File: config.mk
export PLATFORM = asap7
export DESIGN_NAME = toggle_hs_rx
export DESIGN_NICKNAME = d
export VERILOG_FILES = /design/src/rtl/toggle_hs_pkg.sv /design/src/rtl/toggle_hs_rx_tgl_sync.sv /design/src/rtl/toggle_hs_rx.sv
export SDC_FILE = /design/constraint.sdc
export NUM_CORES = 1
export LEC_CHECK = 0
export ABC_AREA = 1
export ABC_CLOCK_PERIOD_IN_PS = 220
export BUFFER_PORTS_ARGS = -buffer_cell BUFx2_ASAP7_75t_R
export CAP_MARGIN = 20
export CORE_ASPECT_RATIO = 0.9
export CORE_MARGIN = 1.5
export CORE_UTILIZATION = 50
export CORNER = TC
export DETAILED_ROUTE_END_ITERATION = 8
export PLACE_DENSITY = 0.77
export REMOVE_ABC_BUFFERS = 1
export SLEW_MARGIN = 40
export SYNTH_ARGS = -nofsm -noshare
export SYNTH_HDL_FRONTEND = slang
export SYNTH_SLANG_ARGS = --single-unit
File: constraint.sdc
# times in ps, capacitances in fF
create_clock -name clk -period 220 [get_ports clk]
set_input_delay 22 -clock clk [delete_from_list [all_inputs] [get_ports clk]]
set_output_delay 22 -clock clk [all_outputs]
set_load 2 [all_outputs]
File: src/rtl/toggle_hs_pkg.sv
// Shared definitions for the two-phase toggle handshake sender/receiver pair.
package toggle_hs_pkg;

    typedef enum logic [1:0] {
        WARM = 2'd0,
        IDLE = 2'd1,
        HOLD = 2'd2
    } state_e;

    localparam int unsigned SYNC_STAGES_MIN = 2;
    localparam int unsigned SYNC_STAGES_MAX = 4;
    localparam int unsigned WARM_CNT_W      = $clog2(SYNC_STAGES_MAX + 1);

endpackage

File: src/rtl/toggle_hs_rx_tgl_sync.sv
// Multi-flop synchroniser for a single toggle bit, synchronous reset to 0.
module tgl_sync
    import toggle_hs_pkg::*;
#(
    parameter int unsigned STAGES = 2
) (
    input  logic clk,
    input  logic rst,
    input  logic i_d,
    output logic o_q
);

    // Out-of-range requests are clamped to the legal synchroniser depth.
    localparam int unsigned N = (STAGES < SYNC_STAGES_MIN) ? SYNC_STAGES_MIN :
                                (STAGES > SYNC_STAGES_MAX) ? SYNC_STAGES_MAX : STAGES;

    logic [N-1:0] r_sync;

    always_ff @(posedge clk) begin
        if (rst) begin
            r_sync <= '0;
        end else begin
            r_sync <= {r_sync[N-2:0], i_d};
        end
    end

    assign o_q = r_sync[N-1];

endmodule

File: src/rtl/toggle_hs_rx.sv
// Receiver of a two-phase toggle handshake: sync, capture, valid/ready out, toggle ack back.
module toggle_hs_rx
    import toggle_hs_pkg::*;
#(
    parameter int unsigned DATA_W      = 8,
    parameter int unsigned SYNC_STAGES = 2,
    parameter int unsigned CNT_W       = 16
) (
    input  logic              clk,
    input  logic              rst,
    input  logic              req_tgl,
    input  logic [DATA_W-1:0] req_data,
    output logic              ack_tgl,
    output logic              out_valid,
    input  logic              out_ready,
    output logic [DATA_W-1:0] out_data,
    output logic [CNT_W-1:0]  evt_cnt,
    output logic              overrun,
    input  logic              clr_overrun
);

    logic                  w_req_s;
    logic                  w_evt;
    logic                  r_req_prev;
    state_e                r_state;
    state_e                w_state_nxt;
    logic [WARM_CNT_W-1:0] r_warm_cnt;
    logic [WARM_CNT_W-1:0] w_warm_nxt;
    logic                  r_ack;
    logic                  w_ack_nxt;
    logic                  r_valid;
    logic                  w_valid_nxt;
    logic [DATA_W-1:0]     r_data;
    logic [DATA_W-1:0]     w_data_nxt;
    logic [CNT_W-1:0]      r_cnt;
    logic [CNT_W-1:0]      w_cnt_nxt;
    logic                  r_overrun;
    logic                  w_ovr_set;
    logic                  w_ovr_nxt;

    tgl_sync #(
        .STAGES (SYNC_STAGES)
    ) u_req_sync (
        .clk (clk),
        .rst (rst),
        .i_d (req_tgl),
        .o_q (w_req_s)
    );

    assign w_evt = w_req_s ^ r_req_prev;

    // Next-state and next-output logic.
    always_comb begin
        w_state_nxt = r_state;
        w_warm_nxt  = r_warm_cnt;
        w_ack_nxt   = r_ack;
        w_valid_nxt = r_valid;
        w_data_nxt  = r_data;
        w_cnt_nxt   = r_cnt;
        w_ovr_set   = 1'b0;

        case (r_state)
            WARM: begin
                // Align ack with the settled request so an idle link leaves warm-up balanced.
                if (r_warm_cnt == WARM_CNT_W'(SYNC_STAGES)) begin
                    w_ack_nxt   = w_req_s;
                    w_state_nxt = IDLE;
                end else begin
                    w_warm_nxt = r_warm_cnt + WARM_CNT_W'(1);
                end
            end
            IDLE: begin
                if (w_evt) begin
                    w_data_nxt  = req_data;
                    w_valid_nxt = 1'b1;
                    w_cnt_nxt   = r_cnt + CNT_W'(1);
                    w_state_nxt = HOLD;
                end
            end
            HOLD: begin
                if (r_valid && out_ready) begin
                    w_valid_nxt = 1'b0;
                    w_ack_nxt   = ~r_ack;
                    w_state_nxt = IDLE;
                end
                // A flip while a word is still held is dropped and flagged.
                if (w_evt) begin
                    w_ovr_set = 1'b1;
                end
            end
            default: begin
                w_state_nxt = WARM;
            end
        endcase

        w_ovr_nxt = w_ovr_set | (r_overrun & ~clr_overrun);
    end

    always_ff @(posedge clk) begin
        if (rst) begin
            r_state    <= WARM;
            r_warm_cnt <= '0;
            r_req_prev <= 1'b0;
            r_ack      <= 1'b0;
            r_valid    <= 1'b0;
            r_data     <= '0;
            r_cnt      <= '0;
            r_overrun  <= 1'b0;
        end else begin
            r_state    <= w_state_nxt;
            r_warm_cnt <= w_warm_nxt;
            r_req_prev <= w_req_s;
            r_ack      <= w_ack_nxt;
            r_valid    <= w_valid_nxt;
            r_data     <= w_data_nxt;
            r_cnt      <= w_cnt_nxt;
            r_overrun  <= w_ovr_nxt;
        end
    end

    assign ack_tgl   = r_ack;
    assign out_valid = r_valid;
    assign out_data  = r_data;
    assign evt_cnt   = r_cnt;
    assign overrun   = r_overrun;

endmodule

File: asap7_excerpts/config.mk
# From asap7/config.mk (excerpt)
# The design's config.mk overrides what is set with ?=.
export DONT_USE_CELLS          = *x1p*_ASAP7* *xp*_ASAP7*
export DONT_USE_CELLS          += SDF* ICG*
export PLACE_DENSITY ?= 0.60
export MIN_ROUTING_LAYER       ?= M2
export MIN_CLK_ROUTING_LAYER   ?= M4
export MAX_ROUTING_LAYER       ?= M7
File: asap7_excerpts/tech.lef
# From asap7/lef/asap7_tech_1x_201209.lef (excerpt)
LAYER M2
  TYPE ROUTING ;
  DIRECTION HORIZONTAL ;
  WIDTH 0.018 ;
  PITCH 0.045 0.036 ;
END M2
LAYER M3
  TYPE ROUTING ;
  DIRECTION VERTICAL ;
  PITCH 0.036 ;
  WIDTH 0.018 ;
END M3
LAYER M4
  TYPE ROUTING ;
  DIRECTION HORIZONTAL ;
  PITCH 0.048 ;
  WIDTH 0.024 ;
END M4
LAYER M5
  TYPE ROUTING ;
  DIRECTION VERTICAL ;
  PITCH 0.048 ;
  WIDTH 0.024 ;
END M5
LAYER M6
  TYPE ROUTING ;
  DIRECTION HORIZONTAL ;
  PITCH 0.064 ;
  WIDTH 0.032 ;
END M6
LAYER M7
  TYPE ROUTING ;
  DIRECTION VERTICAL ;
  PITCH 0.064 ;
  WIDTH 0.032 ;
  TYPE ROUTING ;
  DIRECTION VERTICAL ;
END M7
# From asap7/lef/asap7sc7p5t_28_R_1x_220121a.lef (excerpt)
SITE asap7sc7p5t
  CLASS CORE ;
  SIZE 0.054 BY 0.270 ;
END asap7sc7p5t
File: asap7_excerpts/setRC.tcl
# From asap7/setRC.tcl (excerpt)
# kohm/um and fF/um, for estimates until the routed wires are extracted.
set_layer_rc -layer M2 -resistance 4.62311E-02 -capacitance 1.84542E-01
set_layer_rc -layer M3 -resistance 3.63251E-02 -capacitance 1.53955E-01
set_layer_rc -layer M4 -resistance 2.03083E-02 -capacitance 1.89434E-01
set_layer_rc -layer M5 -resistance 1.93005E-02 -capacitance 1.71593E-01
set_layer_rc -layer M6 -resistance 1.18619E-02 -capacitance 1.76146E-01
set_layer_rc -layer M7 -resistance 1.25311E-02 -capacitance 1.47030E-01
set_wire_rc -signal -resistance 3.23151E-02 -capacitance 1.73323E-01
set_wire_rc -clock -resistance 5.13971E-02 -capacitance 1.44549E-01
File: asap7_excerpts/cells.lib
/* An excerpt, not the whole library; the values are those that the flow read. It holds, for a
   selection of cell families, the type with the most total area after synthesis (run 1). It also
   covers part of the worst setup path after layout (run 1). Some of that path's arcs have their
   delay table, with only the index points near the path's slews and loads. Of an arc's conditions,
   only those that set its delay on the path are kept. The other tables are samples, cut to their
   first index points. All files have the units and conditions of the first. Everything else is left
   out. */
/* asap7/lib/NLDM/asap7sc7p5t_AO_RVT_TT_nldm_211120.lib.gz */
library (asap7sc7p5t_AO_RVT_TT_nldm_211120) {
  delay_model : table_lookup;
  capacitive_load_unit (1,ff);
  leakage_power_unit : "1pW";
  time_unit : "1ps";
  voltage_unit : "1V";
  input_threshold_pct_fall : 50;
  input_threshold_pct_rise : 50;
  nom_temperature : 25;
  nom_voltage : 0.7;
  output_threshold_pct_fall : 50;
  output_threshold_pct_rise : 50;
  slew_lower_threshold_pct_fall : 10;
  slew_lower_threshold_pct_rise : 10;
  slew_upper_threshold_pct_fall : 90;
  slew_upper_threshold_pct_rise : 90;
  operating_conditions (PVT_0P7V_25C) {
    process : 1;
    temperature : 25;
    voltage : 0.7;
  }
  lu_table_template (delay_template_7x7_x1) {
    variable_1 : input_net_transition;
    variable_2 : total_output_net_capacitance;
  }
  cell (AOI21x1_ASAP7_75t_R) {
    area : 0.11664;
    pin (Y) {
      direction : output;
      function : "(!A1 * !B) + (!A2 * !B)";
      max_capacitance : 23.04;
      timing () {
        related_pin : "B";
        timing_sense : negative_unate;
        timing_type : combinational;
        when : "(A1 * !A2)";
        cell_rise (delay_template_7x7_x1) {
          index_1 ("10, 20, 40, 80");
          index_2 ("0.72, 1.44, 2.88");
          values ( \
            "11.7541, 14.7002, 20.4118", \
            "14.8806, 17.9231, 23.5692", \
            "19.17, 23.2923, 30.0869", \
            "24.8988, 30.3837, 39.5375" \
          );
        }
      }
    }
    pin (A1) {
      direction : input;
      capacitance : 1.11252;
    }
    pin (A2) {
      direction : input;
      capacitance : 0.963289;
    }
    pin (B) {
      direction : input;
      capacitance : 1.13437;
    }
  }
}
/* asap7/lib/NLDM/asap7sc7p5t_INVBUF_RVT_TT_nldm_220122.lib.gz */
library (asap7sc7p5t_INVBUF_RVT_TT_nldm_211120) {
  cell (INVx1_ASAP7_75t_R) {
    area : 0.04374;
    leakage_power () {
      value : 51.1588;
    }
    pin (Y) {
      direction : output;
      function : "!A";
      max_capacitance : 46.08;
    }
    pin (A) {
      direction : input;
      capacitance : 0.619928;
    }
  }
}
/* asap7/lib/NLDM/asap7sc7p5t_OA_RVT_TT_nldm_211120.lib.gz */
library (asap7sc7p5t_OA_RVT_TT_nldm_211120) {
  lu_table_template (delay_template_7x7_x1) {
    variable_1 : input_net_transition;
    variable_2 : total_output_net_capacitance;
  }
  cell (OA21x2_ASAP7_75t_R) {
    area : 0.10206;
    leakage_power () {
      value : 177.822;
    }
    pin (Y) {
      direction : output;
      function : "(A1 * B) + (A2 * B)";
      max_capacitance : 92.16;
    }
    pin (A1) {
      direction : input;
      capacitance : 0.554684;
    }
    pin (A2) {
      direction : input;
      capacitance : 0.584891;
    }
    pin (B) {
      direction : input;
      capacitance : 0.572654;
    }
  }
  cell (OAI21x1_ASAP7_75t_R) {
    area : 0.11664;
    pin (Y) {
      direction : output;
      function : "(!A1 * !A2) + (!B)";
      max_capacitance : 46.08;
      timing () {
        related_pin : "A2";
        timing_sense : negative_unate;
        timing_type : combinational;
        cell_fall (delay_template_7x7_x1) {
          index_1 ("5, 10, 20");
          index_2 ("0.72, 1.44");
          values ( \
            "7.93771, 10.0274", \
            "9.15038, 11.2579", \
            "11.1191, 13.4981" \
          );
        }
      }
    }
    pin (A1) {
      direction : input;
      capacitance : 1.1124;
    }
    pin (A2) {
      direction : input;
      capacitance : 0.952497;
    }
    pin (B) {
      direction : input;
      capacitance : 1.25069;
    }
  }
}
/* asap7/lib/NLDM/asap7sc7p5t_SEQ_RVT_TT_nldm_220123.lib */
library (asap7sc7p5t_SEQ_RVT_TT_nldm_220123) {
  lu_table_template (delay_template_7x7) {
    variable_1 : input_net_transition;
    variable_2 : total_output_net_capacitance;
  }
  power_lut_template (passive_power_template_7x1) {
    variable_1 : input_transition_time;
  }
  cell (DFFHQNx1_ASAP7_75t_R) {
    area : 0.2916;
    leakage_power () {
      value : 229.737;
    }
    pin (QN) {
      direction : output;
      function : "IQN";
      max_capacitance : 46.08;
      timing () {
        related_pin : "CLK";
        timing_sense : non_unate;
        timing_type : rising_edge;
        cell_rise (delay_template_7x7) {
          index_1 ("20, 40");
          index_2 ("2.88, 5.76");
          values ( \
            "64.6866, 77.9935", \
            "70.0953, 83.3979" \
          );
        }
      }
    }
    pin (CLK) {
      direction : input;
      capacitance : 0.474736;
      internal_power () {
        when : "(!D * !QN)";
        fall_power (passive_power_template_7x1) {
          index_1 ("5, 10, 20");
          values ( \
            "0.573837, 0.570405, 0.564506" \
          );
        }
      }
    }
    pin (D) {
      direction : input;
      capacitance : 0.558822;
    }
    ff (IQN,IQNN) {
      clocked_on : "CLK";
      next_state : "!D";
    }
  }
}
/* asap7/lib/NLDM/asap7sc7p5t_SIMPLE_RVT_TT_nldm_211120.lib.gz */
library (asap7sc7p5t_SIMPLE_RVT_TT_nldm_211120) {
  lu_table_template (delay_template_7x7_x1) {
    variable_1 : input_net_transition;
    variable_2 : total_output_net_capacitance;
  }
  power_lut_template (power_template_7x7_x1) {
    variable_1 : input_transition_time;
    variable_2 : total_output_net_capacitance;
  }
  cell (AND2x2_ASAP7_75t_R) {
    area : 0.08748;
    pin (Y) {
      direction : output;
      function : "(A * B)";
      max_capacitance : 92.16;
      timing () {
        related_pin : "A";
        timing_sense : positive_unate;
        timing_type : combinational;
        cell_rise (delay_template_7x7_x1) {
          index_1 ("10, 20, 40");
          index_2 ("1.44, 2.88");
          values ( \
            "20.8447, 24.452", \
            "23.1758, 26.7769", \
            "27.0086, 30.6699" \
          );
        }
      }
    }
    pin (A) {
      direction : input;
      capacitance : 0.483326;
    }
    pin (B) {
      direction : input;
      capacitance : 0.526322;
    }
  }
  cell (NAND2x1_ASAP7_75t_R) {
    area : 0.08748;
    leakage_power () {
      value : 91.2355;
    }
    pin (Y) {
      direction : output;
      function : "(!A) + (!B)";
      max_capacitance : 46.08;
    }
    pin (A) {
      direction : input;
      capacitance : 0.990183;
    }
    pin (B) {
      direction : input;
      capacitance : 0.990331;
    }
  }
  cell (NOR2x1_ASAP7_75t_R) {
    area : 0.08748;
    leakage_power () {
      value : 82.0628;
    }
    pin (Y) {
      direction : output;
      function : "(!A * !B)";
      max_capacitance : 46.08;
      internal_power () {
        related_pin : "B";
        rise_power (power_template_7x7_x1) {
          index_1 ("5, 10, 20");
          index_2 ("0.72, 1.44");
          values ( \
            "0.228081, 0.232551", \
            "0.22085, 0.227728", \
            "0.215885, 0.21955" \
          );
        }
      }
    }
    pin (A) {
      direction : input;
      capacitance : 1.00136;
    }
    pin (B) {
      direction : input;
      capacitance : 1.01718;
    }
  }
  cell (NOR2x2_ASAP7_75t_R) {
    area : 0.1458;
    pin (Y) {
      direction : output;
      function : "(!A * !B)";
      max_capacitance : 92.16;
      timing () {
        related_pin : "A";
        timing_sense : negative_unate;
        timing_type : combinational;
        cell_rise (delay_template_7x7_x1) {
          index_1 ("20, 40");
          index_2 ("5.76, 11.52");
          values ( \
            "22.3175, 33.6461", \
            "27.1956, 38.9716" \
          );
        }
      }
    }
    pin (A) {
      direction : input;
      capacitance : 1.93079;
    }
    pin (B) {
      direction : input;
      capacitance : 2.05083;
    }
  }
  cell (XNOR2x2_ASAP7_75t_R) {
    area : 0.16038;
    pin (Y) {
      direction : output;
      function : "(A * B) + (!A * !B)";
      max_capacitance : 92.16;
      timing () {
        related_pin : "B";
        timing_sense : negative_unate;
        timing_type : combinational;
        when : "!A";
        cell_fall (delay_template_7x7_x1) {
          index_1 ("40, 80");
          index_2 ("2.88, 5.76");
          values ( \
            "45.8018, 51.7357", \
            "51.4048, 57.3205" \
          );
        }
      }
    }
    pin (A) {
      direction : input;
      capacitance : 0.972655;
    }
    pin (B) {
      direction : input;
      capacitance : 0.940348;
    }
  }
}
# Word-level counts from Yosys, hierarchy flattened
# Cells that the tools add are included.
# word_totals
ff_bits	35
inputBits	13
output_inout_bits	27
word_cells	44
# op_classes
n_addsub	2
eq_ne	6
muxes	12
bitwise	6
n_reduce_logical	9
# op_table
operator	n
$add A16 B1 Y16 const B	1
$reduce_and A3 Y1	3
$mux W1	6
$mux W2	3
$ne A2 B2 Y1 const B	3
$pmux W2 S3	1
$pmux W1 S2	2
$reduce_and A2 Y1	2
$reduce_bool A2 Y1	2
$add A3 B1 Y3 const B	1
$eq A3 B2 Y1 const B	1
$not A1 Y1	3
$eq A2 B1 Y1 const B	1
$eq A2 B2 Y1 const B	1
$logic_not A2 Y1	1
$and A1 B1 Y1	1
$logic_and A1 B1 Y1	1
$or A1 B1 Y1	1
$xor A1 B1 Y1	1

# Longest topological paths before layout
# Gate-level depths: netlist (run 1).
# logic_depth
ltp_word	4
depth_mapped	7
ltp_nobuf	7

# By module
# From an unflattened synthesis (run 1), not the netlist that was laid out.
# hier_totals
cells_unflattened	213
hier_area_um2	26.550
# by_module_without_submodules
mod	n_inst	cells_per_inst	area_each_um2	seq_area_each_um2
toggle_hs_rx	1	207	25.573	9.623
tgl_sync	1	6	0.977	0.583

# Least setup slack after synthesis (run 1)
# OpenSTA, ideal clock, no wires.
# synth_path
path_type	reg2reg
start	register u_req_sync.r_sync[1]
end	register r_cnt[9] (netlist: evt_cnt[9])
setup_ps	20.4
t_arrival_ps	200.0
required_time_ps	199.6
setup_slack_ps	-0.4
stages_incl_launch_ff	7
n_path_buf	0
period_less_slack_ps	220.4
cell_sequence	DFFHQNx1 -> XOR2x2 -> NAND2x2 -> NOR2x2 -> NAND2x1 -> AND2x2 -> NOR2x2
# synth_via
elab_chain_len	2
# synth_rtl
element	line_no	rtl
start, declared	toggle_hs_rx_tgl_sync.sv:17	logic [N-1:0] r_sync;
start signal, assigned	toggle_hs_rx_tgl_sync.sv:23	r_sync <= {r_sync[N-2:0], i_d};
$xor A1 B1 Y1	toggle_hs_rx.sv:50	assign w_evt = w_req_s ^ r_req_prev;
$reduce_and A2 Y1 (no line)	--	
end signal, assigned	toggle_hs_rx.sv:116	r_cnt <= w_cnt_nxt;
end, declared	toggle_hs_rx.sv:35	logic [CNT_W-1:0] r_cnt;
# No other way between the ends.
# A chain may end at the register's enable or synchronous reset.

# Worst setup path in the final report (run 1)
# layout_path
start	register u_req_sync.r_sync[1]
end	register r_cnt[7] (netlist: evt_cnt[7])
# Same word-level chain as after synthesis.

# Use of the excerpt's cells after synthesis (run 1)
# synth_cell_usage
cell	n	area_um2
DFFHQNx1	35	10.206
NOR2x1	24	2.100
OA21x2	18	1.837
NAND2x1	19	1.662
INVx1	33	1.443
NOR2x2	8	1.166
AOI21x1	9	1.050
OAI21x1	9	1.050
AND2x2	9	0.787
XNOR2x2	1	0.160
other types (18)	44	4.782
all cells	209	26.244

# Worst setup path after layout (run 1), arc by arc
# Loads are pin plus wire capacitance. Wire resistance can move a delay away from a plain table lookup.
# layout_path_start
path_type	reg2reg
launch_clk_at_ps	51.5
# layout_path_arcs
cell	pins	edges	input_wire_delay_ps	input_slew_ps	fanout	output_load_fF	cell_delay_ps	t_out_ps
DFFHQNx1	CLK -> QN	rise -> rise	0.0	32.4	4	3.39	70.3	121.8
XNOR2x2	B -> Y	rise -> fall	0.3	42.2	3	5.44	51.2	173.2
NOR2x2	A -> Y	fall -> rise	0.4	26.3	5	6.44	24.6	198.3
AND2x2	A -> Y	rise -> rise	1.2	35.3	2	2.13	27.8	227.3
OAI21x1	A2 -> Y	rise -> fall	0.1	15.4	1	1.38	12.2	239.6
AOI21x1	B -> Y	fall -> rise	0.2	22.2	1	0.76	15.5	255.3
# layout_capture
t_arrival_ps	255.4
required_time_ps	259.0
setup_slack_ps	3.6

==> results of run 1 <==
-- repair_timing --
action / in CTS / in global routing
endpoints found under the setup margin: 10 / 18
setup buffers: 3 / 3
endpoints found under the hold margin: 3 / 9
gates cloned: 0 / 1
hold buffers: 3 / 9
gates resized for setup: 0 / 1
pin swaps: 0 / 6
-- cell families (layout without fill, tap and decap cells) --
kind of cell	count (synthesis)	after routing	synth area share, %
and+or+nand+nor	81	82	31.6
AOI/OAI and AO/OA	46	46	18.9
buffers and inverters	45	122	9.39
DFF	35	35	38.9
xor gates and xnor gates	2	2	1.22
-- final cells by class --
type / count / area [sq um]
Clock buffer: 8 / 0.671
Timing Repair Buffer: 76 / 5.96
Tap cell: 50 / 1.46
Multi-Input combinational cell: 130 / 13.7
Fill cell: 285 / 17.6
Sequential cell: 35 / 10.2
Inverter: 38 / 1.78
-- cell usage after synthesis --
cell,n,area (sq um)
DFFHQNx1,35,10.2
INVx1,33,1.44
NOR2x1,24,2.10
NAND2x1,19,1.66
OA21x2,18,1.84
AND2x2,9,0.787
AOI21x1,9,1.05
OAI21x1,9,1.05
AO21x1,8,0.700
NOR2x2,8,1.17
AND3x1,7,0.612
BUFx3,4,0.350
NAND2x2,4,0.583
NAND3x1,4,0.642
INVx2,3,0.175
NOR3x1,2,0.321
OR3x1,2,0.175
AND2x4,1,0.146
AND3x2,1,0.102
AOI211x1,1,0.175
BUFx2,1,0.0729
BUFx4f,1,0.117
BUFx6f,1,0.146
INVx3,1,0.0729
INVx4,1,0.0875
OAI22x1,1,0.146
XNOR2x2,1,0.160
XOR2x2,1,0.160
-- layer usage --
metal	part of all wire (%)	up-vias	routed length, um
M1	-	800	-
M2	42	949	202
M3	46	78	219
M4	7.1	20	34
M5	4.0	0	19
M6	0	0	0
M7	0	-	0
-- cells in the final DEF, fill, tap and decap left out, types with 2 or more instances in the layout --
master     n
OA21x2    18
DFFHQNx1  35
NAND2x2    4
BUFx3     24
NAND2x1   19
AND3x1     7
OR3x1      2
AOI21x1    9
AO21x1     8
NOR2x1    24
BUFx4f     2
INVx1     33
NOR3x1     2
INVx2      3
NOR2x2     9
AND2x2     9
NAND3x1    4
OAI21x1    9
BUFx2     57
-- power groups by stage --
stage / Combinational (W) / Clock, W / Sequential, W
after detailed placement: 0.000105 / 0 / 0.000233
final: 0.000113 / 0.000107 / 0.000224
after global routing: 0.000120 / 0.000115 / 0.000225
after CTS: 0.000109 / 0.000108 / 0.000224
after global placement: 0.000104 / 0 / 0.000233
after floorplan: 0.0000788 / 0 / 0.000234
-- worst paths after layout --
path | from | to | slack (ps)
worst min-delay path | rst | ack_tgl | 3
worst max-delay path | u_req_sync.r_sync[1] | evt_cnt[7] | 4
worst max register to register | u_req_sync.r_sync[1] | evt_cnt[7] | 4
worst min register to register | u_req_sync.r_sync[0] | u_req_sync.r_sync[1] | 49
-- critical path, cell delays in order (launching register included) --
cell      delay (ps)
DFFHQNx1          70
XNOR2x2           51
NOR2x2            25
AND2x2            28
OAI21x1           12
AOI21x1           16
-- sequential cells by signal, indices dropped and copies added, names as in the netlist --
signal,count
r_warm_cnt,3
overrun,1
u_req_sync.r_sync,2
out_data,8
ack_tgl,1
r_state,2
out_valid,1
r_req_prev,1
evt_cnt,16
-- through the flow --
stage               setup TNS (ps)  std cells  power [W]  hold slack (ps)  utilization (%)
floorplan                    -95.0        202   0.000313             16.7                -
global placement            -0.510        310   0.000338             45.9             61.4
detailed placement           -2.12        310   0.000339             46.1             61.4
CTS                              0        324   0.000441            0.355             63.7
global route                 -4.48        337   0.000460             1.23             65.8
finish                           0        337   0.000445             3.11             65.8
==> flow_metrics.tcl, run 1 <==
set metrics [dict create \
    seq_area_frac_synth_pct 38.9 \
    cts_root_buffer "BUFx2" \
    cp_max_fo 5 \
    clock_power_share_pct 24.1 \
    post_drt_wl_per_cell_um 1.41 \
    fin_skew_ps 4.13 \
    max_freq_mhz 4620 \
    grtUsageTotal_pct 5.64 \
    ys_ff_latch 35 \
    start_kind "flip-flop" \
    avgSynthCellArea_sq_um 0.126 \
    antenna_cells 0 \
    ant_nets 0 \
    swShare_pct 30.6 \
    synth_cell_types 28 \
    pwr-share-comb_pct 25.5 \
    grt_first_pass_wirelength_um 770 \
    post-dp-hpwl_um 348 \
    die_x_um 10.6 \
    required_ps 259 \
    pre_cts_ws_ps -2.12 \
    dieArea_sq_um 105 \
    post_synth_instance_area_sq_um 26.2 \
    core_area_sq_um 51.4 \
    worst-setup-path-type "reg2reg" \
    grt_util_m4_pct 2.32 \
    yosysWarnings 1 \
    grt.busiest_layer "M2" \
    grt_pass1_vias 1741 \
    p_seq_share_pct 50.4 \
    grtUsagem2_pct 13.2 \
    grt_setup_unrepaired "true" \
    min_delay_path_depth 3 \
    cts_tree "built" \
    worst_pin_slew_ps 47.9 \
    p_leak_nw 32.3 \
    outcome "finished, final reports clean" \
    drv_cap 0 \
    die_h_um 9.87 \
    p_int_w 0.000309 \
    finalHoldViolCount 0 \
    drc 0 \
    setup_viol 0 \
    start_util_pct 51.1 \
    power.density_nw_per_um2 13200 \
    worst_slack_ps 3.59 \
    design_area_sq_um 33.8 \
    min_period_over_period_pct 98.4 \
    relSlewSlack_pct 85.0 \
    cts_made_buffers 5 \
    grt_max_degree 13 \
    ios 40 \
    ir_drop_uv 3680 \
    ff2ff_path_depth 5 \
    first_pass_iters 2 \
    hp-class "in2reg" \
    fp-row-count 25 \
    area_delta_synth_final_pct 28.8 \
    cts_buffer_depth 2 \
    io_buffers 39 \
    fin_nets 299 \
    drive_above_1_share_pct 46.3 \
    postPlaceCellArea_sq_um 31.6 \
    synth_cells 209 \
    end_kind "flip-flop" \
    switchingPower_w 0.000136 \
    cts.sinks 35 \
    drtIter0Drc 12 \
    cp_data_arrival_time_ps 255 \
    use_m3_pct 9.98 \
    period_minus_slack_ps 216 \
    clk_latency_ps 52 \
    htree_num_levels 2 \
    clk_transition_reported_paths_ps 33 \
    vias 1847 \
    grt-ovfl-total 0 \
    slew_violations 0 \
    viasPerCell 5.48 \
    gp_congestion 0.498 \
    wl_um 476 \
]
Power figures use the tool's default switching activity.
==> run 2, diff against run 1 <==
Settings changed: ABC_AREA 1 to 0, CORE_UTILIZATION 50 to 49, SLEW_MARGIN 40 to 20.
==> flow_metrics.tcl, run 2 <==
set metrics [dict create \
    outcome "finished with violations" \
    violations "setup timing" \
    drive_above_1_share_pct 54.7 \
    p_int_w 0.000319 \
    htree_num_levels 2 \
    largest_reg_flops 16 \
    hp-class "in2reg" \
    layout_common_cells "BUFx2, DFFHQNx1, INVx1" \
    clock_power_share_pct 25.7 \
    viasPerCell 6.03 \
    ios 40 \
    die_h_um 9.68 \
    swShare_pct 29.0 \
    drc 0 \
    wl_m2_um 194 \
    worst_slack_ps -23.4 \
    drtIter0Drc 43 \
    post_drt_wl_per_cell_um 1.54 \
    synthArstFlopShare_pct 0 \
    cp_max_fo 4 \
    fin_nets 277 \
    grtUsageTotal_pct 6.06 \
    hold_ws_ps 7.90 \
    die_x_um 10.4 \
    power.density_nw_per_um2 13700 \
    regToRegStartpoint "u_req_sync.r_sync[1]" \
    start_kind "flip-flop" \
    cts.sinks 35 \
    post-dp-hpwl_um 345 \
    synth_cells 185 \
    regToRegEndpoint "evt_cnt[11]" \
    seq_area_frac_synth_pct 42.0 \
    area_delta_synth_final_pct 34.7 \
    end_kind "flip-flop" \
    nFillCells 245 \
    gp_congestion 0.521 \
    post_synth_instance_area_sq_um 24.3 \
    grt_max_degree 16 \
    final_common_cell "BUFx2" \
    setup_viol 25 \
    max_freq_mhz 4110 \
    min_delay_path_depth 4 \
    grt_pass1_vias 1768 \
    required_ps 262 \
    clk_transition_reported_paths_ps 38 \
    fp-row-count 24 \
    avgSynthCellArea_sq_um 0.131 \
    start_util_pct 50.7 \
    p_seq_share_pct 49.2 \
    synth_common_cells "DFFHQNx1, INVx1, AND3x1, OA211x2" \
    r2r_setup_slack_ps -23 \
    dieArea_sq_um 101 \
    worst_pin_slew_ps 54.0 \
    yosysWarnings 1 \
    p_leak_nw 35.4 \
    utilization_pct 68.3 \
    vias 1888 \
    synth_largest_area_cell "DFFHQNx1" \
    io_buffers 39 \
    hold_end "out_valid" \
    drv_cap 0 \
    cts_buffer_depth 2 \
    core_area_sq_um 47.9 \
    cts_made_buffers 5 \
    wl_m3_um 222 \
    slew_violations 0 \
    first_pass_iters 3 \
    antenna_cells 0 \
    ant_nets 0 \
    pwr-share-comb_pct 25.2 \
    ff2ff_path_depth 6 \
    postPlaceCellArea_sq_um 30.3 \
    wl_m4_um 39 \
    grt_setup_unrepaired "true" \
    synth_top_area_share_pct 42.0 \
    relSlewSlack_pct 83.1 \
    grt_first_pass_wirelength_um 776 \
    finalHoldViolCount 0 \
    period_minus_slack_ps 243 \
    worst-setup-path-type "reg2reg" \
    fin_tns_setup_ps -366 \
    clk_latency_ps 53 \
    fin_skew_ps 5.32 \
    cts_tree "built" \
    synthTopCellsByArea "DFFHQNx1, INVx1, OA211x2" \
    synth_cell_types 30 \
    ys_ff_latch 35 \
    wl_um 482 \
    ir_drop_uv 4090 \
    cts_root_buffer "BUFx2" \
    worstHoldStart "out_ready" \
    switchingPower_w 0.000130 \
    min_period_over_period_pct 111 \
    grt-ovfl-total 0 \
    ys.flop_type "DFFHQNx1" \
    cp_data_arrival_time_ps 285 \
    design_area_sq_um 32.7 \
    pre_cts_ws_ps -26.4 \
]
-- run 2: metrics by stage --
step	instances	total power (W)
5_1_grt	313	0.000462
2_1_floorplan	175	0.000306
4_1_cts	312	0.000449
6_report	313	0.000449
3_5_place_dp	289	0.000335
3_3_place_gp	289	0.000334
-- run 2: final cells by class --
| class | instances | area (sq um) | area share [%] |
|---|---|---|---|
| Sequential cell | 35 | 10.2 | 31.2 |
| Inverter | 35 | 1.57 | 4.81 |
| Clock buffer | 6 | 0.569 | 1.74 |
| Tap cell | 48 | 1.40 | 4.28 |
| Clock inverter | 2 | 0.175 | 0.535 |
| Multi-Input combinational cell | 105 | 11.9 | 36.4 |
| Timing Repair Buffer | 82 | 6.90 | 21.1 |
-- run 2: layer usage --
layer | part of all wire, % | track usage (%)
M5 | 5.2 | 2.59
M3 | 46 | 11.6
M2 | 40 | 13.1
M6 | 0 | 0
M4 | 8.1 | 2.33
M7 | 0 | 0
-- run 2: critical path, cell delays in order (launching register included) --
cell and delay [ps]:
DFFHQNx1 62, BUFx3 25, XOR2x2 35, AND5x2 38, BUFx6f 21, AND4x1 30, OA21x2 21
-- run 2: logic make-up after synthesis --
| family | count (synthesis) | share of synthesized area [%] |
|---|---|---|
| AOI/OAI and AO/OA | 37 | 20.2 |
| xor gates and xnor gates | 5 | 3.30 |
| and+or+nand+nor | 63 | 24.8 |
| buffers and inverters | 45 | 9.78 |
| DFF | 35 | 42.0 |
-- run 2: repair_timing --
action | CTS | global route
pin swaps | 13 | 11
endpoints found under the setup margin | 26 | 28
setup buffers | 6 | 1
gates cloned | 2 | 0
hold buffers | 7 | 0
resized for setup | 6 | 5
endpoints found under the hold margin | 7 | 0
-- run 2: power groups by stage --
stage | combinational, W | clock (W) | sequential (W)
floorplan | 0.0000713 | 0 | 0.000234
global placement | 0.000104 | 0 | 0.000230
detailed placement | 0.000105 | 0 | 0.000230
CTS | 0.000112 | 0.000116 | 0.000221
global route | 0.000118 | 0.000122 | 0.000222
finish | 0.000113 | 0.000115 | 0.000221
-- run 2: how the worst max path moves through the flow --
stage                    startpoint           to  slack [ps]  cells past startpoint
2_1_floorplan  u_req_sync.r_sync[1]  out_data[0]         -43                      4
3_3_place_gp   u_req_sync.r_sync[1]   evt_cnt[7]         -22                      4
3_5_place_dp   u_req_sync.r_sync[1]   evt_cnt[7]         -26                      4
4_1_cts        u_req_sync.r_sync[1]  evt_cnt[11]         -22                      6
5_1_grt        u_req_sync.r_sync[1]  evt_cnt[11]         -29                      6
6_report       u_req_sync.r_sync[1]  evt_cnt[11]         -23                      6
==> run 3, diff against run 2 <==
Settings changed: ABC_CLOCK_PERIOD_IN_PS 220 to 210, CELL_PAD_IN_SITES_DETAIL_PLACEMENT from default to 2, CELL_PAD_IN_SITES_GLOBAL_PLACEMENT from default to 2, CORE_UTILIZATION 49 to 32, PLACE_DENSITY 0.77 to 0.78, REMOVE_ABC_BUFFERS 1 to default.
Clock period 220 ps to 210 ps, I/O delays scaled along.
==> flow_metrics.tcl, run 3 (synthesis gave the netlist of run 2 again) <==
set metrics [dict create \
    outcome "finished with violations" \
    violations "hold timing, setup timing" \
    ios 40 \
    ir_drop_uv 2520 \
    grtUsageTotal_pct 4.94 \
    clk_latency_ps 53 \
    post-dp-hpwl_um 406 \
    grt_setup_unrepaired "true" \
    htree_num_levels 2 \
    antenna_cells 0 \
    clk_transition_reported_paths_ps 33 \
    viasPerCell 5.77 \
    die_h_um 11.3 \
    drive_above_1_share_pct 53.6 \
    worst_pin_slew_ps 59.1 \
    fp-row-count 30 \
    worst_slack_ps -29.4 \
    relSlewSlack_pct 81.5 \
    fin_skew_ps 4.71 \
    cts_buffer_depth 2 \
    cp_data_arrival_time_ps 280 \
    end_kind "flip-flop" \
    area_delta_synth_final_pct 34.1 \
    slew_violations 0 \
    finalHoldViolCount 1 \
    gp_congestion 0.509 \
    setup_viol 27 \
    layout_common_cells "BUFx2, DFFHQNx1, INVx1" \
    period_minus_slack_ps 239 \
    max_freq_mhz 4180 \
    power.density_nw_per_um2 14200 \
    die_x_um 12.2 \
    cts_made_buffers 5 \
    min_period_over_period_pct 114 \
    final_common_cell "BUFx2" \
    ant_nets 0 \
    pre_cts_ws_ps -29.4 \
    nFillCells 512 \
    hp-class "in2reg" \
    core_area_sq_um 73.9 \
    grt-ovfl-total 0 \
    cp_max_fo 6 \
    dieArea_sq_um 137 \
    utilization_pct 44.1 \
    cts_tree "built" \
    drc 0 \
    hold_ws_ps -0.579 \
    drtIter0Drc 32 \
    cts_root_buffer "BUFx2" \
    worst-setup-path-type "reg2reg" \
    grt_first_pass_wirelength_um 876 \
    post_drt_wl_per_cell_um 1.66 \
    ff2ff_path_depth 5 \
    grt_max_degree 21 \
    required_ps 251 \
    drv_cap 0 \
    io_buffers 39 \
    fin_nets 274 \
    syn-num-nets 198 \
    cts.sinks 35 \
    min_delay_path_depth 3 \
    vias 1853 \
    largest_reg_flops 16 \
    p_leak_nw 34.3 \
    grt_pass1_vias 1916 \
    start_kind "flip-flop" \
    start_util_pct 32.9 \
    first_pass_iters 3 \
    wl_um 533 \
]
## run 3: cell count changes in the layout (fill, tap and decap cells not counted)
cell	change
BUFx4f	-1
BUFx6f	-1
BUFx2	+1
AND2x4	+1
BUFx3	-1
OR5x2	-1
INVx2	-1
OR5x1	+1
AND2x2	-1
BUFx10	-1
## run 3: worst paths after layout
path	from	end	slack, ps
hold reg to reg	u_req_sync.r_sync[0]	u_req_sync.r_sync[1]	47
setup / recovery	u_req_sync.r_sync[1]	evt_cnt[15]	-29
setup reg to reg	u_req_sync.r_sync[1]	evt_cnt[15]	-29
hold / removal	rst	evt_cnt[7]	-0.6
## run 3: layer usage
metal | vias to the layer above | share of wire [%] | wire length, um | global-route usage (%)
M7 | - | 0 | 0 | 0
M6 | 0 | 0 | 0 | 0
M5 | 0 | 5.3 | 28 | 2.10
M4 | 28 | 5.1 | 27 | 1.79
M3 | 55 | 47 | 253 | 9.87
M2 | 1000 | 42 | 224 | 10.3
M1 | 770 | - | - | -
## run 3: area by class of cell
cell class	count	area, sq um	area share [%]
Multi-Input combinational cell	105	12.0	36.7
Tap cell	60	1.75	5.37
Timing Repair Buffer	79	6.55	20.1
Clock inverter	1	0.0729	0.224
Inverter	35	1.62	4.97
Sequential cell	35	10.2	31.3
Clock buffer	6	0.437	1.34
## run 3: timing repair
item / 4_1_cts / 5_1_grt
gates resized for setup: 5 / 2
pin swaps: 14 / 8
cloned: 1 / 0
setup buffers: 4 / 2
hold endpoints to repair: 7 / 0
setup endpoints to repair: 26 / 29
hold buffers: 6 / 0
## run 3: power by group
group,switching [W],internal (W)
Combinational,0.0000596,0.0000737
Clock,0.0000662,0.0000310
Sequential,0.00000907,0.000223
Total,0.000135,0.000328
## run 3: through the flow
step	cell area (sq um)	power (W)	TNS [ps]	instances
floorplan	24.7	0.000328	-550	185
global placement	30.8	0.000356	-309	301
detailed placement	30.8	0.000357	-382	301
CTS	32.3	0.000461	-427	319
global route	32.6	0.000477	-585	321
finish	32.6	0.000463	-410	321
## run 3: critical path, stage by stage (launching register included)
cell and delay, ps:
DFFHQNx1 61, BUFx3 25, XOR2x2 35, AND5x2 42, AND5x1 41, OA21x2 23
